## src/rtl/adder_share_arbiter.sv

```systemverilog
// adder_share_arbiter: round-robin sharing of one external adder between two requesters
module adder_share_arbiter #(
  parameter int WIDTH = 16
) (
  input  logic             clk,
  input  logic             rst,
  input  logic             req0_valid,
  input  logic [WIDTH-1:0] req0_a,
  input  logic [WIDTH-1:0] req0_b,
  input  logic             req0_cin,
  output logic             req0_ready,
  input  logic             req1_valid,
  input  logic [WIDTH-1:0] req1_a,
  input  logic [WIDTH-1:0] req1_b,
  input  logic             req1_cin,
  output logic             req1_ready,
  output logic [WIDTH-1:0] add_a,
  output logic [WIDTH-1:0] add_b,
  output logic             add_cin,
  input  logic [WIDTH-1:0] add_sum,
  input  logic             add_cout,
  output logic             gate_en,
  output logic             rsp_valid,
  input  logic             rsp_ready,
  output logic             rsp_id,
  output logic [WIDTH-1:0] rsp_sum,
  output logic             rsp_cout,
  output logic             rsp_ovf,
  output logic             busy
);
  typedef enum logic [1:0] {IDLE, EXEC, RESP} state_t;
  state_t state, state_nx;
  logic last_grant, grant0, grant1;
  always_comb begin
    grant0     = req0_valid && (!req1_valid || last_grant);
    grant1     = req1_valid && (!req0_valid || !last_grant);
    req0_ready = !rst && state == IDLE && grant0;
    req1_ready = !rst && state == IDLE && grant1;
    gate_en    = state == EXEC;
    busy       = state != IDLE;
    state_nx   = state == IDLE ? ((grant0 || grant1) ? EXEC : IDLE) :
                 state == EXEC ? RESP : (rsp_ready ? IDLE : RESP);
  end
  // last_grant doubles as the owner ID of the operation in flight
  always_ff @(posedge clk) begin
    if (rst) begin
      state      <= IDLE;
      last_grant <= 1'b1;
      add_a      <= '0;
      add_b      <= '0;
      add_cin    <= 1'b0;
      rsp_valid  <= 1'b0;
      rsp_id     <= 1'b0;
      rsp_sum    <= '0;
      rsp_cout   <= 1'b0;
      rsp_ovf    <= 1'b0;
    end else begin
      state <= state_nx;
      if (req0_ready || req1_ready) begin
        add_a      <= grant1 ? req1_a : req0_a;
        add_b      <= grant1 ? req1_b : req0_b;
        add_cin    <= grant1 ? req1_cin : req0_cin;
        last_grant <= grant1;
      end
      if (state == EXEC) begin
        rsp_sum   <= add_sum;
        rsp_cout  <= add_cout;
        rsp_ovf   <= (add_a[WIDTH-1] == add_b[WIDTH-1]) && (add_sum[WIDTH-1] != add_a[WIDTH-1]);
        rsp_id    <= last_grant;
        rsp_valid <= 1'b1;
      end
      if (state == RESP && rsp_ready) rsp_valid <= 1'b0;
    end
  end
endmodule

```

## config.mk

```make
export PLATFORM = ihp-sg13g2
export DESIGN_NAME = adder_share_arbiter
export DESIGN_NICKNAME = d
export VERILOG_FILES = /design/src/rtl/adder_share_arbiter.sv
export SDC_FILE = /design/constraint.sdc
export NUM_CORES = 1
export LEC_CHECK = 0
export ABC_AREA = 0
export ABC_CLOCK_PERIOD_IN_PS = 1500
export BUFFER_PORTS_ARGS = -buffer_cell sg13g2_buf_2
export CAP_MARGIN = 20
export CORE_MARGIN = 25
export CORE_UTILIZATION = 48
export DETAILED_ROUTE_END_ITERATION = 6
export PLACE_DENSITY = 0.8
export RECOVER_POWER = 25
export SYNTH_ARGS = -nofsm -noshare
export SYNTH_HDL_FRONTEND = slang
export SYNTH_SLANG_ARGS = --single-unit
```

## constraint.sdc

```tcl
create_clock -name clk -period 1.5 [get_ports clk]
set_clock_uncertainty 0.15 [all_clocks]
set_input_delay 0.3 -clock clk [delete_from_list [all_inputs] [get_ports clk]]
set_output_delay 0.3 -clock clk [all_outputs]
set_load 0.01 [all_outputs]
```

# --- Yosys cells after proc, flatten, opt, wreduce, memory -nomap -nowiden ---
# Index checks and enable logic that the tools add are counted.
word_totals:
  ff_bits: 56
  input_bits: 88
  word_cells: 39
  output_inout_bits: 57
op_classes:
  reduce_logical: 18
  n_mux: 7
  eq_ne: 4
op_table:
  columns: ["cell", "n"]
  rows:
  - ["$mux W16", 2]
  - ["$logic_and A1 B1 Y1", 7]
  - ["$mux W2", 3]
  - ["$logic_not A1 Y1", 4]
  - ["$logic_or A1 B1 Y1", 4]
  - ["$eq A2 B1 Y1 const B", 1]
  - ["$eq A2 B2 Y1 const B", 1]
  - ["$logic_not A2 Y1", 1]
  - ["$mux W1", 2]
  - ["$reduce_bool A2 Y1", 1]
  - ["$reduce_or A2 Y1", 1]
  - ["$eq A1 B1 Y1", 1]
  - ["$ne A1 B1 Y1", 1]

# --- Depth between registers and ports, before layout ---
# Gate-level depths: netlist of run 1.
depth:
  ltp_word: 6
  mapped_depth: 6

# --- Least setup slack after synthesis of run 1 ---
# Ideal clock, no wire load.
synth_timing:
  path_kind: "in2out"
  from: "input req1_valid"
  to: "output req1_ready"
  arrival_time_ns: 0.804
  setup_slack_ns: 0.246
  path_stages: 5
  path_cell_list: "inv_4 > a21oi_2 > buf_8 > inv_1 > nor3_1"
synth_between:
  elab_chain_len: 2
synth_rtl:
  columns: ["item", "line", "source"]
  rows:
  - ["start: declaration", "12", "input logic req1_valid,"]
  - ["$logic_and A1 B1 Y1", "36", "grant1 = req1_valid && (!req0_valid || !last_grant);"]
  - ["$logic_and A1 B1 Y1", "38", "req1_ready = !rst && state == IDLE && grant1;"]
  - ["end: declaration", "16", "output logic req1_ready,"]
# No other way between the ends.

# --- Final worst setup path of run 1 ---
layout_timing:
  from: "register state[1]"
  to: "output gate_en"
layout_between:
  elab_chain_len: 1
layout_rtl:
  columns: ["item", "line", "source"]
  rows:
  - ["start: declaration", "32", "state_t state, state_nx;"]
  - ["start signal: assignment", "58", "state <= state_nx;"]
  - ["$eq A2 B1 Y1", "39", "gate_en = state == EXEC;"]
  - ["end: declaration", "22", "output logic gate_en,"]
# No other way between the ends.

==> results of run 1 <==
## Yosys cell counts
| cell type | n |
|---|---|
| buf_8 | 7 |
| nor2_2 | 1 |
| tiehi | 1 |
| buf_1 | 8 |
| a221oi_1 | 1 |
| and2_1 | 1 |
| o21ai_1 | 2 |
| buf_2 | 2 |
| nor2_1 | 4 |
| nor3_1 | 4 |
| inv_2 | 1 |
| nand2b_1 | 1 |
| mux2_2 | 4 |
| mux2_1 | 61 |
| nor3_2 | 1 |
| nor2b_1 | 33 |
| a21oi_2 | 1 |
| a21oi_1 | 19 |
| nand2_1 | 36 |
| nand3_1 | 1 |
| inv_4 | 1 |
| a21o_1 | 3 |
| dfrbpq_1 | 56 |
| inv_1 | 3 |
| nand3b_1 | 1 |
## cell usage in the layout, fill, tap and decap left out, types with 2 or more instances in the layout
| master | synthesis | routed |
|---|---|---|
| a21oi_1 | 19 | 19 |
| buf_2 | 2 | 121 |
| o21ai_1 | 2 | 2 |
| buf_8 | 7 | 2 |
| inv_1 | 3 | 2 |
| nor3_2 | 1 | 2 |
| nor2_1 | 4 | 4 |
| mux2_2 | 4 | 4 |
| buf_1 | 8 | 49 |
| inv_2 | 1 | 2 |
| dfrbpq_1 | 56 | 56 |
| buf_4 | 0 | 9 |
| nor3_1 | 4 | 3 |
| nor2b_1 | 33 | 33 |
| nand2_1 | 36 | 36 |
| mux2_1 | 61 | 61 |
| tiehi | 1 | 56 |
| a21o_1 | 3 | 3 |
## area by class of cell
type	count	area (um^2)	area share, %
Clock buffer	9	131	1.88
Inverter	5	36.3	0.521
Multi-Input combinational cell	174	2140	30.8
Sequential cell	56	2740	39.4
Tie cell	56	406	5.84
Timing Repair Buffer	172	1500	21.6
## state kept, by name (all words and copies together) (netlist names)
| signal | count |
|---|---|
| add_a | 16 |
| add_b | 16 |
| rsp_sum | 16 |
| state | 2 |
| add_cin | 1 |
| last_grant | 1 |
| rsp_cout | 1 |
| rsp_id | 1 |
| rsp_ovf | 1 |
| rsp_valid | 1 |
## logic make-up (layout without fill, tap and decap cells)
kind of cell	count (synthesis)	count (layout)	share of synthesized area, %
other cells	1	56	0.141
buf+inv	22	186	5.34
mux	65	65	23.0
simple gates	83	83	13.4
flops	56	56	53.1
compound gates	26	26	4.99
## power by group through the flow
stage / logic [mW] / clock network, mW / registers, mW
after global routing: 0.657 / 0.591 / 2.27
after CTS: 0.617 / 0.539 / 2.26
final: 0.596 / 0.515 / 2.26
after detailed placement: 0.615 / 0 / 2.29
after global placement: 0.603 / 0 / 2.28
after floorplan: 0.340 / 0 / 2.30
## worst min-delay path by stage
stage,from,end,slack [ps],cells after the start
4_1_cts,add_sum[0],rsp_sum[0],80,3
3_3_place_gp,rsp_sum[1],rsp_sum[1],140,2
5_1_grt,add_sum[12],rsp_sum[12],60,3
2_1_floorplan,rsp_cout,rsp_cout,150,2
6_report,add_sum[0],rsp_sum[0],90,3
3_5_place_dp,rsp_sum[10],rsp_sum[10],140,2
## worst reg2reg max path: stages, from the launching register on
cell and delay, ps:
dfrbpq_1 210, nor2_2 100, inv_2 90, nor3_2 110, buf_1 130, buf_1 170, mux2_1 190
## per-stage QoR
stage / cell area, um^2 / cells / hold WS [ps] / worst slack [ps] / power [mW]
after CTS: 7000 / 472 / 76.4 / 40.4 / 3.41
after floorplan: 5560 / 308 / 153 / 246 / 2.64
after global placement: 6870 / 463 / 135 / 132 / 2.88
final: 6960 / 472 / 89.9 / 134 / 3.37
after detailed placement: 6870 / 463 / 140 / 103 / 2.90
after global routing: 6960 / 472 / 64.7 / 45.5 / 3.51
## metal layers
metal   up-vias  wire (um)
Metal1     1281          -
Metal2      972       6360
Metal3       20       5920
Metal4        0        131
Metal5        -          0
==> flow_metrics.py, run 1 <==
metrics = {
    "floorplanning": {
        "die_h_um": 154,
        "rows": 27,
        "nWellTaps": 0,
        "die_w_um": 154,
        "io_pins": 145,
        "dieArea_um2": 23600,
        "core_um2": 10500,
        "start_util_pct": 49.0,
    },
    "yosys": {
        "synth_top_area_share_pct": 53.1,
        "ys_seq_elements": 56,
        "synth.cell_area_um2": 5160,
        "yosysTopAreaCell": "dfrbpq_1",
        "ys_seq_area_share_pct": 53.1,
        "synth_top_cells_by_area": "dfrbpq_1 53%, mux2_1 21%, nor2b_1 5.8%, nand2_1 5.1%, a21oi_1 3.3%",
        "synthDistinctLibCells": 25,
        "ys_warn_count": 1,
        "avgSynthCellArea_um2": 20.4,
        "syn_inst": 253,
    },
    "clock_network": {
        "cts_sinks": 56,
        "clk_pin_slew_ps": 50,
        "cts_resized": 0,
        "insertion_delay_ps": 230,
        "ctsHtreeMaxLevel": 3,
        "cts_root_buffer": "buf_4",
        "clockBufferDepth": 2,
        "postCtsSetupBuffers": 0,
        "ctsHoldBuffers": 0,
        "cts_tree": "built",
        "numCtsBuffers": 9,
    },
    "sta": {
        "fin_setup_tns_ps": 0,
        "min_period_over_period_pct": 91.1,
        "tightest_slew_ps": 230,
        "finalSetupViolCount": 0,
        "drv_slew": 0,
        "final_hold_viol_count": 0,
        "max_freq_ghz": 0.732,
        "drv_fanout": 0,
        "slew_headroom_pct": 90.8,
        "min_period_ps": 1370,
        "rsz0062_at_grt": "no",
    },
    "cells_and_area": {
        "drive_above_1_share_pct": 30.3,
        "nets": 562,
        "finish.utilization_pct": 66.1,
        "n_fill_cell": 567,
        "syn_to_final_growth_pct": 34.8,
        "n_antenna_cell": 0,
    },
    "worst_setup_path": {
        "crit_arrival_ps": 920,
        "worstPathBufferInverterCount": 2,
        "crit_end": "gate_en",
        "worstPathRequired_ps": 1050,
        "critical_path_depth": 3,
        "startpoint_type": "flop",
        "ff2ff_path_depth": 6,
        "crit_type": "flop to output port",
        "crit_start": "state[1]",
        "reg2reg_slack_ps": 230,
        "reg2reg_from": "state[1]",
        "r2r_end": "add_b[12]",
        "path_max_fanout": 8,
        "end_kind": "output port",
        "critPathMaxStageDelay_ps": 220,
        "cp_slowest_cell": "nand2b_1",
        "crit_chain": "nand2b_1 -> inv_2 -> buf_2",
        "cp_top_family": "buffers and inverters",
    },
    "global_route": {
        "grt_pass1_vias": 2569,
        "grt_usage_pct": 7.15,
        "grt_max_degree": 9,
        "gr-max-usage-layer": "Metal2",
        "grt_util_metal3_pct": 12.0,
        "grt_pass1_wl_um": 18300,
        "grtUsagemetal2_pct": 17.1,
        "antenna_found_initial": 0,
        "grt.overflow.total": 0,
        "use_metal4_pct": 0,
    },
    "pwr": {
        "seqPwrFrac_pct": 67.0,
        "intPower_mw": 2.76,
        "combPwrFrac_pct": 17.7,
        "power_frac_clock_pct": 15.3,
        "worst_ir_drop_vdd_mv": 3.56,
        "p_switching_mw": 0.602,
        "switching_share_pct": 17.9,
        "power_per_cell_area_nw_per_um2": 484,
        "cellLeakagePower_nw": 256,
    },
    "worst_hold_path": {
        "min_path_type": "primary input to flop",
    },
    "placement": {
        "numPortBuffers": 144,
        "dp_hpwl_um": 10700,
        "place.gp.congestion": 0.574,
    },
    "flow_run": {
        "maxCapViolCount": 0,
    },
    "routing": {
        "drt-wirelength-per-cell_um": 26.3,
        "vias": 2273,
        "dr.first_iter.drc_count": 128,
        "avgViaCountPerCell": 4.82,
        "ant_nets": 0,
        "drc": 0,
        "dr.pass1.iters": 4,
        "wirelength_um": 12400,
    },
    "run_status": {
        "status": "finished, final reports clean",
    },
}
(Power assumes the default switching activity.)
==> run 2, diff against run 1 <==
Settings changed: ABC_CLOCK_PERIOD_IN_PS 1500 to 1300, CTS_BUF_LIST set to sg13g2_buf_16.
Clock period 1.5 ns to 1.3 ns, I/O delays scaled along.
==> run 2 against run 1 <==
Clock power rose to 2.9 times the previous value. Power grew 43%. Highest routed layer is now Metal5. Flip-flop and latch count unchanged. Cell area up 5.8%. Core utilization grew 3.8 points. Combinational power is 22% higher. Critical path depth increased by 2. Final cell count did not move. Setup slack worse by 58 ps.
==> flow_metrics.py, run 2 (synthesis results as in run 1) <==
metrics = {
    "run_status": {
        "status": "finished, final reports clean",
    },
    "global_route": {
        "antenna_found_initial": 0,
        "grt_pass1_wl_um": 18000,
        "grt_max_degree": 9,
        "grt_pass1_vias": 2519,
        "grt_usage_pct": 6.97,
        "grt.overflow.total": 0,
    },
    "flow_run": {
        "maxCapViolCount": 0,
    },
    "routing": {
        "vias": 2272,
        "dr.first_iter.drc_count": 87,
        "drc": 0,
        "wirelength_um": 12200,
        "avgViaCountPerCell": 4.81,
        "dr.pass1.iters": 4,
        "drt-wirelength-per-cell_um": 25.8,
        "ant_nets": 0,
    },
    "clock_network": {
        "cts_resized": 0,
        "cts_tree": "built",
        "clockBufferDepth": 2,
        "clk_pin_slew_ps": 20,
        "postCtsSetupBuffers": 0,
        "cts_root_buffer": "buf_16",
        "ctsHoldBuffers": 0,
        "ctsHtreeMaxLevel": 3,
        "numCtsBuffers": 9,
        "insertion_delay_ps": 160,
        "cts_sinks": 56,
    },
    "floorplanning": {
        "nWellTaps": 0,
        "start_util_pct": 49.0,
        "die_h_um": 154,
        "io_pins": 145,
        "core_um2": 10500,
        "dieArea_um2": 23600,
        "die_w_um": 154,
        "rows": 27,
    },
    "pwr": {
        "worst_ir_drop_vdd_mv": 6.98,
        "power_mw": 4.81,
        "power_per_cell_area_nw_per_um2": 653,
        "cellLeakagePower_nw": 249,
    },
    "cells_and_area": {
        "drive_above_1_share_pct": 31.4,
        "n_fill_cell": 514,
        "nets": 562,
        "n_antenna_cell": 0,
        "syn_to_final_growth_pct": 42.7,
        "layout_commonest_cell": "buf_2",
        "fin_area_um2": 7370,
        "final_cell_mix": "121 x buf_2, 61 x mux2_1, 56 x dfrbpq_1, 56 x tiehi, 42 x buf_1",
        "instances_no_fill": 472,
        "multi_input_area_um2": 2140,
        "ff_latch_area_um2": 2740,
        "reg_top3": "add_a: 16 flops, add_b: 16 flops, rsp_sum: 16 flops",
        "finish.utilization_pct": 69.9,
    },
    "worst_setup_path": {
        "critPathMaxStageDelay_ps": 210,
        "crit_start": "last_grant",
        "end_kind": "output port",
        "path_max_fanout": 8,
        "cp_slowest_cell": "dfrbpq_1",
        "startpoint_type": "flop",
        "worstPathRequired_ps": 890,
        "crit_chain": "a21oi_2 -> buf_8 -> inv_1 -> nor3_1 -> buf_2",
        "reg2reg_from": "state[1]",
        "crit_arrival_ps": 810,
        "ff2ff_path_depth": 6,
        "crit_type": "flop to output port",
    },
    "sta": {
        "setup_ws_ps": 76.0,
        "whs_ps": 118,
        "slew_headroom_pct": 93.2,
        "tightest_slew_ps": 170,
        "fin_setup_tns_ps": 0,
        "finalSetupViolCount": 0,
        "min_period_ps": 1220,
        "min_period_over_period_pct": 94.2,
        "rsz0062_at_grt": "no",
        "final_hold_viol_count": 0,
        "drv_fanout": 0,
        "drv_slew": 0,
        "max_freq_ghz": 0.817,
    },
    "placement": {
        "place.gp.congestion": 0.569,
        "place_area_um2": 7010,
        "numPortBuffers": 144,
        "dp_hpwl_um": 10500,
        "place_ws_ps": 16.6,
        "place_inst": 463,
    },
    "worst_hold_path": {
        "min_path_type": "primary input to flop",
        "holdPathStages": 3,
        "holdCritStartpoint": "add_sum[0]",
    },
}
-- run 2: cell types whose count changed in the layout (fill, tap and decap cells not counted), moves of 6 or more --
cell	previous run	this run
buf_16	0	10
buf_1	49	42
buf_8	2	8
buf_4	9	0
-- run 2: final timing paths --
path	end	slack (ps)
max	req1_ready	80
min	rsp_sum[0]	120
max reg2reg	add_a[6]	110
min reg2reg	rsp_sum[2]	140
-- run 2: worst max-delay path, delay by kind of cell (launching register included) --
family                 cells  cell delay, ps
buffers and inverters      3             250
AND/OR/NAND/NOR            1              70
flip-flops                 1             210
AO/OA/AOI/OAI              1             110
-- run 2: cell type report --
| cell class | count | area share (%) |
|---|---|---|
| sequential | 56 | 37.2 |
| multi-input combinational | 174 | 29.0 |
| timing repair buffer | 172 | 22.2 |
| clock buffer | 9 | 5.54 |
| tie | 56 | 5.52 |
| inverter | 5 | 0.468 |
-- run 2: metal layers --
metal	wire length, um	vias up	GRT usage [%]	part of all wire, %
Metal1	-	1280	-	-
Metal5	3	-	0	0.025
Metal3	5860	10	11.8	48
Metal2	6290	980	16.7	52
Metal4	27	2	0	0.22
-- run 2: report_power, final --
part | switching [mW] | total, mW | internal (mW)
clock | 0.464 | 1.47 | 1.01
combinational | 0.306 | 0.727 | 0.421
sequential | 0.0526 | 2.61 | 2.56
==> run 3, diff against run 2 <==
Settings changed: PLACE_DENSITY 0.8 to 0.81.
==> run 3 against run 2 <==
Flip-flop and latch count is the same. Worst hold slack got worse by 2.3 ps. Cell area is 0.42% lower. Global-route usage up 0.076 points.
==> flow_metrics.py, run 3 (synthesis results as in run 1) <==
metrics = {
    "run_status": {
        "status": "finished, final reports clean",
    },
    "worst_setup_path": {
        "end_kind": "output port",
        "worstPathRequired_ps": 890,
        "path_max_fanout": 8,
        "crit_arrival_ps": 780,
        "crit_type": "primary input to output port",
        "startpoint_type": "primary input",
    },
    "routing": {
        "dr.pass1.iters": 4,
        "wl_metal2_um": 6430,
        "dr.first_iter.drc_count": 78,
        "maxUsedRoutingLayer": "Metal4",
        "avgViaCountPerCell": 4.86,
        "drc": 0,
        "drt-wirelength-per-cell_um": 25.5,
        "wl_metal4_um": 116,
        "wirelength_um": 12200,
        "vias": 2313,
        "ant_nets": 0,
        "wl_metal3_um": 5610,
    },
    "sta": {
        "drv_slew": 0,
        "drv_fanout": 0,
        "finalSetupViolCount": 0,
        "min_period_over_period_pct": 91.6,
        "min_period_ps": 1190,
        "final_hold_viol_count": 0,
        "tightest_slew_ps": 161,
        "fin_setup_tns_ps": 0,
        "slew_headroom_pct": 93.6,
        "rsz0062_at_grt": "no",
        "max_freq_ghz": 0.840,
    },
    "floorplanning": {
        "nWellTaps": 0,
        "die_w_um": 154,
        "die_h_um": 154,
        "start_util_pct": 49.0,
        "core_um2": 10500,
        "dieArea_um2": 23600,
        "io_pins": 145,
        "rows": 27,
    },
    "placement": {
        "numPortBuffers": 144,
        "dp_hpwl_um": 10500,
        "place.gp.congestion": 0.574,
    },
    "cells_and_area": {
        "nets": 566,
        "n_antenna_cell": 0,
        "reg_top3": "add_a: 16 flops, add_b: 16 flops, rsp_sum: 16 flops",
        "drive_above_1_share_pct": 30.5,
        "n_fill_cell": 502,
        "syn_to_final_growth_pct": 42.1,
        "layout_commonest_cell": "buf_2",
        "final_cell_mix": "119 x buf_2, 61 x mux2_1, 56 x dfrbpq_1, 56 x tiehi, 50 x buf_1",
    },
    "pwr": {
        "worst_ir_drop_vdd_mv": 19.7,
        "cellLeakagePower_nw": 252,
        "power_per_cell_area_nw_per_um2": 653,
        "power_mw": 4.79,
    },
    "global_route": {
        "grt_pass1_vias": 2560,
        "grt.overflow.total": 0,
        "grt_max_degree": 9,
        "grt_pass1_wl_um": 18200,
        "antenna_found_initial": 0,
        "grt_usage_pct": 7.05,
    },
    "clock_network": {
        "ctsHtreeMaxLevel": 3,
        "cts_sinks": 56,
        "insertion_delay_ps": 160,
        "numCtsBuffers": 9,
        "clk_pin_slew_ps": 20,
        "cts_root_buffer": "buf_16",
        "cts_tree": "built",
        "clockBufferDepth": 2,
    },
    "flow_run": {
        "maxCapViolCount": 0,
    },
    "worst_hold_path": {
        "min_path_type": "primary input to flop",
    },
}
run 3: cell count changes in the layout (fill, tap and decap cells not counted):
cell	delta
nor3_1	-1
buf_2	-2
buf_16	-1
buf_4	+1
buf_8	-2
nor3_2	+1
buf_1	+8
run 3: metrics by stage:
| stage | setup slack [ps] | area (um^2) | cells | util, % | hold slack [ps] |
|---|---|---|---|---|---|
| floorplan | 126 | 5560 | 308 | - | 153 |
| global placement | 46.5 | 6970 | 467 | 66.2 | 132 |
| detailed placement | 8.90 | 6970 | 467 | 66.2 | 142 |
| CTS | 59.0 | 7380 | 476 | 70.0 | 104 |
| global route | 24.7 | 7340 | 476 | 69.6 | 103 |
| finish | 110 | 7340 | 476 | 69.6 | 116 |
run 3: worst paths after layout:
check                start          to  slack, ps  cells after the start
setup / recovery       rst  req0_ready        110                      4
hold / removal    add_cout    rsp_cout        120                      3
setup reg to reg  state[1]   add_a[12]        120                      6
hold reg to reg   rsp_cout    rsp_cout        150                      2
run 3: repair_timing:
action / in CTS / in global routing
hold buffers: 0 / 0
hold endpoints to repair: 0 / 0
resized for setup: 0 / 1
setup buffers: 0 / 0
endpoints found under the setup margin: 0 / 1
run 3: final cells by class:
type | instances | area (um^2) | share of cell area (%)
inverter | 5 | 34.5 | 0.470
clock buffer | 9 | 408 | 5.57
timing repair buffer | 176 | 1600 | 21.8
tie | 56 | 406 | 5.54
multi-input combinational | 174 | 2140 | 29.2
sequential | 56 | 2740 | 37.4
run 3: critical path: stages:
cell	delay (ps)
buf_2	110
buf_1	150
nor3_1	140
buf_2	120
run 3: per-layer routing:
layer	up-vias	track usage (%)
Metal3	26	11.5
Metal1	1288	-
Metal4	0	0
Metal5	-	0
Metal2	999	17.4
run 3: report_power, final:
part / switching [mW] / internal [mW]
clock network: 0.455 / 1.01
registers: 0.0547 / 2.56
logic: 0.304 / 0.410
total: 0.814 / 3.98
